==> src/rtl/reg_skid_buffer.sv <==
// Two-entry registered valid/ready slice: 1-cycle latency, full throughput while m_ready_i=1.
// A single skid entry absorbs the word in flight when downstream stalls; s_ready_o depends on registered state and en_i only.
module reg_skid_buffer #(
    parameter int                DATA_W  = 21,
    parameter logic [DATA_W-1:0] RST_VAL = {DATA_W{1'b0}}
) (
    input  logic              clk_i,
    input  logic              rst_i,
    input  logic              en_i,
    input  logic              s_valid_i,
    output logic              s_ready_o,
    input  logic [DATA_W-1:0] s_data_i,
    output logic              m_valid_o,
    input  logic              m_ready_i,
    output logic [DATA_W-1:0] m_data_o,
    output logic [1:0]        level_o
);

    typedef enum logic [1:0] {
        EMPTY = 2'd0,
        BUSY  = 2'd1,
        FULL  = 2'd2
    } state_e;

    state_e            state_q, state_d;
    logic [DATA_W-1:0] main_q, main_d;
    logic [DATA_W-1:0] skid_q, skid_d;
    logic              push, pop;

    always_ff @(posedge clk_i) begin
        if (rst_i) begin
            state_q <= EMPTY;
            main_q  <= RST_VAL;
            skid_q  <= RST_VAL;
        end else begin
            state_q <= state_d;
            main_q  <= main_d;
            skid_q  <= skid_d;
        end
    end

    // push/pop already carry en_i through the handshake outputs, so a frozen slice holds.
    always_comb begin
        state_d = state_q;
        main_d  = main_q;
        skid_d  = skid_q;
        case (state_q)
            EMPTY: begin
                if (push) begin
                    state_d = BUSY;
                    main_d  = s_data_i;
                end
            end
            BUSY: begin
                if (push && pop) begin
                    main_d = s_data_i;
                end else if (push) begin
                    state_d = FULL;
                    skid_d  = s_data_i;
                end else if (pop) begin
                    state_d = EMPTY;
                end
            end
            FULL: begin
                if (pop) begin
                    state_d = BUSY;
                    main_d  = skid_q;
                end
            end
            default: state_d = EMPTY;
        endcase
    end

    always_comb begin
        s_ready_o = en_i && (state_q != FULL);
        m_valid_o = en_i && (state_q != EMPTY);
        push      = s_valid_i && s_ready_o;
        pop       = m_valid_o && m_ready_i;
        m_data_o  = main_q;
        level_o   = state_q;
    end

endmodule

==> config.mk <==
export PLATFORM = ihp-sg13g2
export DESIGN_NAME = reg_skid_buffer
export DESIGN_NICKNAME = d
export VERILOG_FILES = /design/src/rtl/reg_skid_buffer.sv
export SDC_FILE = /design/constraint.sdc
export NUM_CORES = 1
export LEC_CHECK = 0
export ABC_AREA = 1
export BUFFER_PORTS_ARGS = -buffer_cell sg13g2_buf_2
export CAP_MARGIN = 20
export CORE_ASPECT_RATIO = 1.5
export CORE_UTILIZATION = 50
export CTS_BUF_LIST = sg13g2_buf_4 sg13g2_buf_8
export DETAILED_ROUTE_END_ITERATION = 10
export PLACE_DENSITY = 0.88
export RECOVER_POWER = 50
export SYNTH_ARGS = -nofsm -noshare
export SYNTH_HDL_FRONTEND = slang
export SYNTH_SLANG_ARGS = --single-unit
==> constraint.sdc <==
create_clock -name clk_i -period 1.1 [get_ports clk_i]
set_clock_uncertainty 0.15 [all_clocks]
set_input_delay 0.165 -clock clk_i [delete_from_list [all_inputs] [get_ports clk_i]]
set_output_delay 0.165 -clock clk_i [all_outputs]
set_load 0.05 [all_outputs]
==> reports/results.env, run 1 <==
STD_CELL_ROWS=29
GLOBALROUTEOVERFLOWTOTAL=0
ROUTE.METAL3.WL_UM=3730
ANTENNA_DIODE_INSTANCE_COUNT=0
BOUNDARYPINS=51
DETAIL_ROUTE.ITER0.VIOLATIONS=225
TIMING.SETUP.CRITICAL_PATH_CLASS='reg -> reg'
GRT_ANTENNA_BEFORE_REPAIR=0
AVGVIACOUNTPERCELL=5.32
DP.FINAL_HPWL_UM=6590
SYNTH-SEQ-AREA-SHARE=0.494
MIN_PERIOD_PS=1290
ROUTEDWLPERCELL_UM=22.2
HOLD_PATH.STARTPOINT='skid_q[4]$_SDFFE_PP0P_'
FP.COREAREA_UM2=8310
DRT_DRC_VIOLATIONS_LEFT=0
FINAL-MAX-SLEW-VIOLATION-COUNT=0
DIE_WIDTH_UM=111
NUM_TAP_CELLS=0
FLOORPLAN.DIE_AREA_UM2=16600
TRITONCTS_CLOCK_TREE='built'
WORST_HOLD_PATH.NUM_CELLS=2
CLOCK_SINKS=44
WL_UM=10400
FINAL_CRITICAL_PATH_SETUP_SLACK_PS=-191
TIMING_WORST_SLEW_PIN_VALUE_PS=251
MAPPEDNETLISTAREA_UM2=4360
SLOWEST_DELAY_PS=220
DRV_FANOUT=0
DR.PASS1.ITERS=4
LEAKAGE_nW=174
HOLD_VIOL=0
MAX_CAPACITANCE_VIOLATION_COUNT=0
CP-STARTPOINT='level_o[1]$_SDFFE_PP0P_'
GRT_MAX_DEGREE=9
MAX_FREQ_MHz=775
PORT_BUFFERS=50
R2R_CELLS=9
CLKTRANSATPATHREGS_PS=50
WORST_IR_DROP_VDD_uV=4420
CRITICAL_PATH.CELL_CHAIN='inv_4, nor2_2, buf_2, buf_4, buf_2, nor2b_1, a21oi_1, nand2_1, nor2b_1'
FIN_WORST_HOLD_SLACK_PS=174
NUMCTSBUFFERS=9
DP_SLACK_PS=-140
OUTCOME='finished, violations left'
GRT_USE_TOTAL=0.0817
SYNTH.YOSYS.WARNINGS=1
POSTSYNTHREGISTERBITS=44
TIMING.FINAL.CRIT_SHARE=1.17
RR_ENDPOINT='m_data_o[9]$_SDFFE_PP0P_'
METAL2WIRELENGTH_UM=6120
LAYOUT_COMMONEST_CELL='buf_2'
DETAIL-ROUTE-ANTENNA-NETS=0
P_PER_AREA_nW_PER_UM2=554
WORSTHOLDPATHTYPE='reg -> reg'
MAX-CLOCK-PATH-BUFFERS=2
CP_NUM_BUF_INV=4
RSZ0062_AT_GRT='yes'
MAX-SLEW-MARGIN-REL=0.900
INSERTION_DELAY_PS=240
VIAS=2505
NNETSFINAL=495
SYNTH.LIB_CELLS_USED.DISTINCT=21
ROUTED-WL-METAL4_UM=574
FINAL_CELL_MIX='buf_2, nand2_1, tiehi'
AREA.GROWTH.SYNTH_TO_FINAL_PCT=50.0
ARRIVAL_TIME_WORST_ENDPOINT_PS=1260
STARTPOINT_TYPE='register'
GRT_PASS1_WL_UM=14800
CRITICAL_PATH.MAX_FANOUT=8
CP_TOP_FAMILY='buffers and inverters'
CP_SLOWEST_CELL='dfrbpq_2'
GP_CONGESTION=0.485
REQUIRED_TIME_OF_THE_CRITICAL_PATH_PS=1070
FIRST_GLOBAL_VIAS=2403
CLOCK_TREE_ROOT='buf_4'
WORSTREG2REGSTART='level_o[1]$_SDFFE_PP0P_'
HOLD_PATH_END='skid_q[4]$_SDFFE_PP0P_'
NETLIST_INSTANCES=301
P_TOTAL_mW=3.63
DIE_Y_UM=149
POSTSYNTHAREAPERCELL_UM2=14.5
FAILED_CHECKS='negative setup slack'
HTREE_LEVELS=3
POST_ROUTE_CELLS_DRIVE_ABOVE_1_SHARE=0.314
FF2FF_SETUP_SLACK_PS=-190
CP-END-KIND='register'
FINALSETUPVIOLATIONS=45
TNS_PS=-5640
INITIAL_CORE_UTIL=0.525
[kinds of logic (layout without fill, tap and decap cells)]
group,count (synthesis),count (layout),synth area share
other,1,44,0.00166
buffers and inverters,48,175,0.101
AOI/OAI and AO/OA,23,23,0.0478
and+or+nand+nor,185,185,0.355
DFF,44,44,0.494
[final cells by class]
class / count / area [um^2]
inverter: 26 / 165
clock inverter: 4 / 21.8
multi-input combinational: 208 / 2030
tie: 44 / 319
clock buffer: 9 / 131
timing repair buffer: 136 / 1720
fill: 304 / 1770
sequential: 44 / 2160
[worst max path at each step]
stage,end,cells past startpoint
global placement,m_data_o[2]$_SDFFE_PP0P_,9
detailed placement,m_data_o[18]$_SDFFE_PP0P_,9
global route,m_data_o[14]$_SDFFE_PP0P_,10
CTS,s_ready_o,5
finish,m_data_o[9]$_SDFFE_PP0P_,9
floorplan,m_data_o[10]$_SDFFE_PP0P_,10
[sequential cells by signal, summed over array words and instances, names as in the netlist]
name	count
skid_q	21
m_data_o	21
level_o	2
[through the flow]
| step | utilization | area (um^2) | instances |
|---|---|---|---|
| floorplan | - | 4700 | 344 |
| global placement | 0.662 | 5500 | 429 |
| detailed placement | 0.662 | 5500 | 429 |
| CTS | 0.748 | 6220 | 471 |
| global route | 0.787 | 6550 | 471 |
| finish | 0.787 | 6550 | 471 |
[worst reg2reg max path, stage by stage (launching register included)]
cell and delay [ps]:
dfrbpq_2 220, inv_4 40, nor2_2 120, buf_2 120
buf_4 120, buf_2 110, nor2b_1 50, a21oi_1 110
nand2_1 70, nor2b_1 70
[where the power goes]
group / total, mW / internal, mW / switching (mW)
sequential: 2.30 / 2.27 / 0.0307
clock: 0.690 / 0.312 / 0.378
combinational: 0.633 / 0.277 / 0.357
[per-layer routing]
layer | GRT usage | up-vias | share of wire
Metal5 | 0 | - | 0.0017
Metal4 | 0 | 4 | 0.055
Metal3 | 0.106 | 102 | 0.36
Metal2 | 0.239 | 1122 | 0.59
Metal1 | - | 1277 | -
[synth_stat cells]
| cell type | count | area [um^2] |
|---|---|---|
| inv_2 | 1 | 7.26 |
| nor2b_1 | 42 | 381 |
| nor3_2 | 2 | 32.7 |
| nand3_1 | 20 | 181 |
| nor2_1 | 46 | 334 |
| nor2_2 | 1 | 10.9 |
| inv_1 | 23 | 125 |
| a21oi_1 | 23 | 209 |
| buf_2 | 1 | 9.07 |
| buf_8 | 6 | 142 |
| nand4_1 | 2 | 21.8 |
| nand2_1 | 45 | 327 |
| buf_4 | 4 | 58.1 |
| buf_1 | 11 | 79.8 |
| inv_4 | 2 | 21.8 |
| nor3_1 | 21 | 191 |
| dfrbpq_1 | 44 | 2160 |
| nand2b_1 | 1 | 9.07 |
| tiehi | 1 | 7.26 |
| nand2_2 | 1 | 10.9 |
| nand3b_1 | 4 | 50.8 |
[repair_timing]
| item | CTS | global route |
|---|---|---|
| hold buffers | 22 | 0 |
| hold endpoints to repair | 21 | 0 |
| cloned | 0 | 0 |
| setup endpoints to repair | 44 | 46 |
| setup buffers | 8 | 1 |
| pin swaps | 16 | 14 |
| gates resized for setup | 23 | 57 |
Power figures use the tool's default switching activity.
==> run 2: changes to the inputs <==
Settings changed: BUFFER_PORTS_ARGS -buffer_cell sg13g2_buf_2 to not set, DONT_BUFFER_PORTS set to 1, PLACE_DENSITY 0.88 to 0.81.
==> reports/results.env, run 2 (synthesis gave the netlist of run 1 again) <==
GRT_USE_TOTAL=0.0781
DP.FINAL_HPWL_UM=6130
INSERTION_DELAY_PS=240
REQUIRED_TIME_OF_THE_CRITICAL_PATH_PS=1070
MAX_CAPACITANCE_VIOLATION_COUNT=0
DETAIL-ROUTE-ANTENNA-NETS=0
FINALSETUPVIOLATIONS=45
MAX-SLEW-MARGIN-REL=0.892
ROUTED-WL-METAL4_UM=493
TIMING.SETUP.CRITICAL_PATH_CLASS='reg -> reg'
FINAL_CELL_MIX='tiehi, buf_1, dfrbpq_1'
FAILED_CHECKS='negative setup slack'
STARTPOINT_TYPE='register'
CLOCK_TREE_ROOT='buf_4'
ROUTE.METAL3.WL_UM=3490
DETAIL_ROUTE.ITER0.VIOLATIONS=199
FP.COREAREA_UM2=8310
GP_CONGESTION=0.476
NUM_TAP_CELLS=0
DIE_Y_UM=149
HTREE_LEVELS=3
VIAS=2333
TRITONCTS_CLOCK_TREE='built'
WORSTHOLDPATHTYPE='in -> reg'
MULTIINPUTGATEAREA_UM2=2060
FIN_WORST_HOLD_SLACK_PS=16.4
CRITICAL_PATH.MAX_FANOUT=8
GRT_ANTENNA_BEFORE_REPAIR=0
GLOBALROUTEOVERFLOWTOTAL=0
POST_LAYOUT_NONFILLER_INSTANCES=438
TIMING.FINAL.CRIT_SHARE=1.17
METAL2WIRELENGTH_UM=5990
MAX_FREQ_MHz=777
BOUNDARYPINS=51
STD_CELL_ROWS=29
GRT_MAX_DEGREE=24
PORT_BUFFERS=0
INITIAL_CORE_UTIL=0.525
DP_SLACK_PS=-80.4
FINAL-MAX-SLEW-VIOLATION-COUNT=0
CLOCK_SINKS=44
HOLD_VIOL=0
WL_UM=9970
DRT_DRC_VIOLATIONS_LEFT=0
DRV_FANOUT=0
AVGVIACOUNTPERCELL=5.33
ROUTEDWLPERCELL_UM=22.8
AREA.GROWTH.SYNTH_TO_FINAL_PCT=44.4
PLACEDCELLCOUNT=384
ARRIVAL_TIME_WORST_ENDPOINT_PS=1260
CP-END-KIND='register'
LEAKAGE_nW=183
FINAL_CRITICAL_PATH_SETUP_SLACK_PS=-187
POST_ROUTE_CELLS_DRIVE_ABOVE_1_SHARE=0.258
NNETSFINAL=459
OUTCOME='finished, violations left'
FILLER_CELL_COUNT=345
CLKTRANSATPATHREGS_PS=50
TIMING_WORST_SLEW_PIN_VALUE_PS=270
LAYOUT.AREA.SEQ_UM2=2160
GRT_PASS1_WL_UM=14000
P_TOTAL_mW=3.61
DIE_WIDTH_UM=111
ANTENNA_DIODE_INSTANCE_COUNT=0
MAX-CLOCK-PATH-BUFFERS=2
FLOORPLAN.DIE_AREA_UM2=16600
MIN_PERIOD_PS=1290
DR.PASS1.ITERS=4
LAYOUT_COMMONEST_CELL='tiehi'
RSZ0062_AT_GRT='yes'
FIRST_GLOBAL_VIAS=2238
NUMCTSBUFFERS=9
FIN_UTIL=0.758
WORST_IR_DROP_VDD_uV=7930
P_PER_AREA_nW_PER_UM2=573
run 2: cell types whose count changed in the layout (fill, tap and decap cells not counted), moves of 5 or more:
cell and change:
nand2_2 +5, buf_2 -41, buf_8 +5, nor2_1 +7, nand2_1 -5, nor2_2 -7
run 2: metrics by stage:
stage          setup TNS [ps]  area [um^2]
2_1_floorplan           -3790         4700
3_3_place_gp             -101         5020
3_5_place_dp            -1660         5020
4_1_cts                 -2470         5770
5_1_grt                 -8880         6300
6_report                -5900         6300
run 2: final timing paths:
path                      startpoint                   endpoint  slack (ps)  cells after the start
max          level_o[1]$_SDFFE_PP0P_     skid_q[6]$_SDFFE_PP0P_        -190                      8
min                     s_data_i[19]  m_data_o[19]$_SDFFE_PP0P_          20                      4
max reg2reg  level_o[1]$_SDFFE_PP0P_     skid_q[6]$_SDFFE_PP0P_        -190                      8
min reg2reg  skid_q[18]$_SDFFE_PP0P_    skid_q[18]$_SDFFE_PP0P_         170                      2
run 2: cell type report:
cell class,count,area share
clock buffers,9,0.0207
clock inverters,7,0.00605
inverters,26,0.0259
multi-input cells,208,0.327
flip-flops and latches,44,0.343
tie cells,44,0.0507
repair buffers,100,0.227
run 2: repair_timing:
action | 4_1_cts | 5_1_grt
hold buffers | 23 | 0
setup buffers | 6 | 5
cloned | 0 | 0
gates resized for setup | 17 | 78
setup endpoints to repair | 44 | 46
pin swaps | 3 | 10
hold endpoints to repair | 28 | 0
run 2: layer usage:
metal | vias to the layer above | track usage | share of wire
Metal1 | 1207 | - | -
Metal2 | 1057 | 0.236 | 0.60
Metal3 | 69 | 0.0956 | 0.35
Metal4 | 0 | 0 | 0.049
Metal5 | - | 0 | 0
run 2: critical path: stages (launching register included):
cell and delay (ps):
dfrbpq_2 220, inv_4 30, nor2_2 40, nor3_2 120
nand3_1 190, buf_8 150, buf_8 90, nor2_1 100
nor3_2 60
run 2: where the power goes:
part	switching [mW]	total (mW)	internal (mW)
clock network	0.396	0.716	0.320
logic	0.335	0.593	0.257
registers	0.0308	2.30	2.27
==> run 3: changes to the inputs <==
Settings changed: ABC_AREA 1 to not set.
==> reports/results.env, run 3 <==
OUTCOME='finished, violations left'
FAILED_CHECKS='negative hold slack, negative setup slack'
DESIGN_AREA_UM2=5260
FIN_WORST_HOLD_SLACK_PS=-168
PLACEDCELLCOUNT=286
MAX_CAPACITANCE_VIOLATION_COUNT=0
NUMCTSBUFFERS=9
GLOBALROUTEOVERFLOWTOTAL=0
TNS_PS=-1710
TIMING.FINAL.CRIT_SHARE=1.08
COMBINATIONALPOWERSHARE=0.107
NETLIST_INSTANCES=229
PLACEMENT.CELL_AREA_UM2=4680
POSTSYNTHAREAPERCELL_UM2=18.8
HTREE_LEVELS=3
MAX_FREQ_MHz=842
DIE_WIDTH_UM=111
FLOORPLAN.DIE_AREA_UM2=16400
SYNTH_CELL_COUNT_LEADERS='dfrbpq_1, nand2_1, a21oi_1, mux2_1, nor2_1'
P_SW_mW=0.666
ARRIVAL_TIME_WORST_ENDPOINT_PS=1140
FINAL_CELL_MIX='tiehi, dfrbpq_1, nand2_1'
TRITONCTS_CLOCK_TREE='built'
NNETSFINAL=345
FINALSETUPVIOLATIONS=42
CLOCK_TREE_ROOT='buf_4'
AVGVIACOUNTPERCELL=5.19
GP_CONGESTION=0.467
STARTPOINT_TYPE='register'
SYNTH.YOSYS.WARNINGS=1
REQUIRED_TIME_OF_THE_CRITICAL_PATH_PS=1050
P_SW_FRAC=0.193
P_PER_AREA_nW_PER_UM2=655
TIMING.SETUP.CRITICAL_PATH_CLASS='reg -> reg'
FINAL-MAX-SLEW-VIOLATION-COUNT=0
DETAIL_ROUTE.ITER0.VIOLATIONS=81
HOLD_PATH_END='skid_q[17]$_SDFFE_PP0P_'
INSERTION_DELAY_PS=230
CLOCK_SINKS=44
FP.COREAREA_UM2=8260
POWER.SHARE.CLOCK=0.200
WORSTREG2REGSTART='level_o[1]$_SDFFE_PP0P_'
HOLD_VIOL=44
DR.PASS1.ITERS=4
NUM_TAP_CELLS=0
CP-END-KIND='register'
SYNTH_LARGEST_TYPE_AREA_FRACTION=0.501
HOLD_PATH.STARTPOINT='rst_i'
MIN_PERIOD_PS=1190
SEQPWRFRAC=0.693
CLKTRANSATPATHREGS_PS=50
ROUTEDWLPERCELL_UM=22.5
WORST_IR_DROP_VDD_uV=4190
DETAIL-ROUTE-ANTENNA-NETS=0
DIE_Y_UM=149
VIAS=1681
SYNTHDOMINANTAREACELLTYPE='dfrbpq_1'
P_INT_mW=2.78
MAX-CLOCK-PATH-BUFFERS=2
BOUNDARYPINS=51
DRV_FANOUT=0
ANTENNA_DIODE_INSTANCE_COUNT=0
CRITICAL_PATH.MAX_FANOUT=8
LAYOUT_COMMONEST_CELL='tiehi'
TIMING_WORST_SLEW_PIN_VALUE_PS=272
POST_LAYOUT_NONFILLER_INSTANCES=324
GRT_USE_TOTAL=0.0644
POSTSYNTH.TOPFLOPCELL='dfrbpq_1'
PORT_BUFFERS=0
FILLER_CELL_COUNT=423
SYNTH-SEQ-AREA-SHARE=0.501
GRT_ANTENNA_BEFORE_REPAIR=0
LEAKAGE_nW=220
SYNTH.LIB_CELLS_USED.DISTINCT=23
R2R_CELLS=6
RR_ENDPOINT='m_data_o[8]$_SDFFE_PP0P_'
WORSTHOLDPATHTYPE='in -> reg'
WORST_HOLD_PATH.NUM_CELLS=1
FIRST_GLOBAL_VIAS=1718
POSTSYNTHREGISTERBITS=44
DP.FINAL_HPWL_UM=5260
FIN_UTIL=0.637
POST_ROUTE_CELLS_DRIVE_ABOVE_1_SHARE=0.290
FINAL_CRITICAL_PATH_SETUP_SLACK_PS=-87.7
RSZ0062_AT_GRT='yes'
SYNTH.TOP_CELLS.BY_AREA='dfrbpq_1, mux2_1, nor3_2, nand2_1, nor2b_2'
STD_CELL_ROWS=29
MAX-SLEW-MARGIN-REL=0.891
DRT_DRC_VIOLATIONS_LEFT=0
FF2FF_SETUP_SLACK_PS=-90
SYNTH_MOST_COMMON_CELL='dfrbpq_1'
GRT_PASS1_WL_UM=11300
INITIAL_CORE_UTIL=0.520
MAPPEDNETLISTAREA_UM2=4300
GRT_MAX_DEGREE=45
AREA.GROWTH.SYNTH_TO_FINAL_PCT=22.4
WL_UM=7290
-- run 3: cell types whose count changed in the layout (fill, tap and decap cells not counted), sizes merged, moves of 4 or more --
cell | before | now
inv | 33 | 9
nand2 | 46 | 42
mux2 | 0 | 22
nor2 | 47 | 22
nand3 | 20 | 0
buf | 86 | 52
nor2b | 42 | 23
dlygate4sd3 | 23 | 12
nand3b | 4 | 0
-- run 3: cells by family after synthesis --
| family | Yosys count | share of synthesized area |
|---|---|---|
| AO/OA/AOI/OAI | 27 | 0.0587 |
| XOR/XNOR | 1 | 0.00338 |
| buffers and inverters | 21 | 0.0764 |
| flip-flops | 44 | 0.501 |
| multiplexers | 22 | 0.0929 |
| other | 1 | 0.00169 |
| AND/OR/NAND/NOR | 113 | 0.266 |
-- run 3: worst max-delay path, stage by stage (launching register included) --
cell and delay [ps]:
dfrbpq_2 200, mux2_1 170, a22oi_1 150, buf_4 160, buf_8 90, nor2_1 40
nor3_2 100
-- run 3: worst max-delay path by stage --
stage                       startpoint                         to  slack (ps)  depth (start not counted)
2_1_floorplan  level_o[1]$_SDFFE_PP0P_   m_data_o[6]$_SDFFE_PP0P_         -80                          6
6_report       level_o[1]$_SDFFE_PP0P_   m_data_o[8]$_SDFFE_PP0P_         -90                          6
5_1_grt        level_o[1]$_SDFFE_PP0P_   m_data_o[2]$_SDFFE_PP0P_        -160                          6
3_3_place_gp   level_o[1]$_SDFFE_PP0P_     skid_q[1]$_SDFFE_PP0P_         -70                          6
4_1_cts        level_o[1]$_SDFFE_PP0P_  m_data_o[20]$_SDFFE_PP0P_        -110                          6
3_5_place_dp   level_o[1]$_SDFFE_PP0P_     skid_q[1]$_SDFFE_PP0P_         -90                          6
-- run 3: per-layer routing --
metal	track usage	wire length, um
Metal4	0	121
Metal2	0.183	4410
Metal5	0	0
Metal3	0.0875	2760
-- run 3: power groups by stage --
stage          Clock [mW]  Sequential (mW)  Combinational [mW]
2_1_floorplan           0             2.43               0.266
3_3_place_gp            0             2.42               0.294
3_5_place_dp            0             2.42               0.304
4_1_cts             0.705             2.39               0.323
5_1_grt             0.794             2.39               0.402
6_report            0.689             2.39               0.369
-- run 3: area by class of cell --
class / count / area (um^2) / share of cell area
flip-flops and latches: 44 / 2160 / 0.410
multi-input cells: 163 / 1850 / 0.352
repair buffers: 55 / 748 / 0.142
tie cells: 44 / 319 / 0.0607
clock buffers: 9 / 131 / 0.0248
clock inverters: 7 / 38.1 / 0.00724
inverters: 2 / 12.7 / 0.00241
-- run 3: per-stage QoR --
stage | power (mW) | setup slack [ps]
CTS | 3.42 | -115
floorplan | 2.70 | -80.8
global placement | 2.71 | -67.0
detailed placement | 2.72 | -94.0
finish | 3.45 | -87.7
global route | 3.59 | -159
-- run 3: what timing repair did --
| item | 4_1_cts | 5_1_grt |
|---|---|---|
| gates resized for setup | 16 | 16 |
| pin swaps | 4 | 7 |
| endpoints found under the hold margin | 44 | 44 |
| endpoints found under the setup margin | 44 | 47 |
| setup buffers | 9 | 3 |
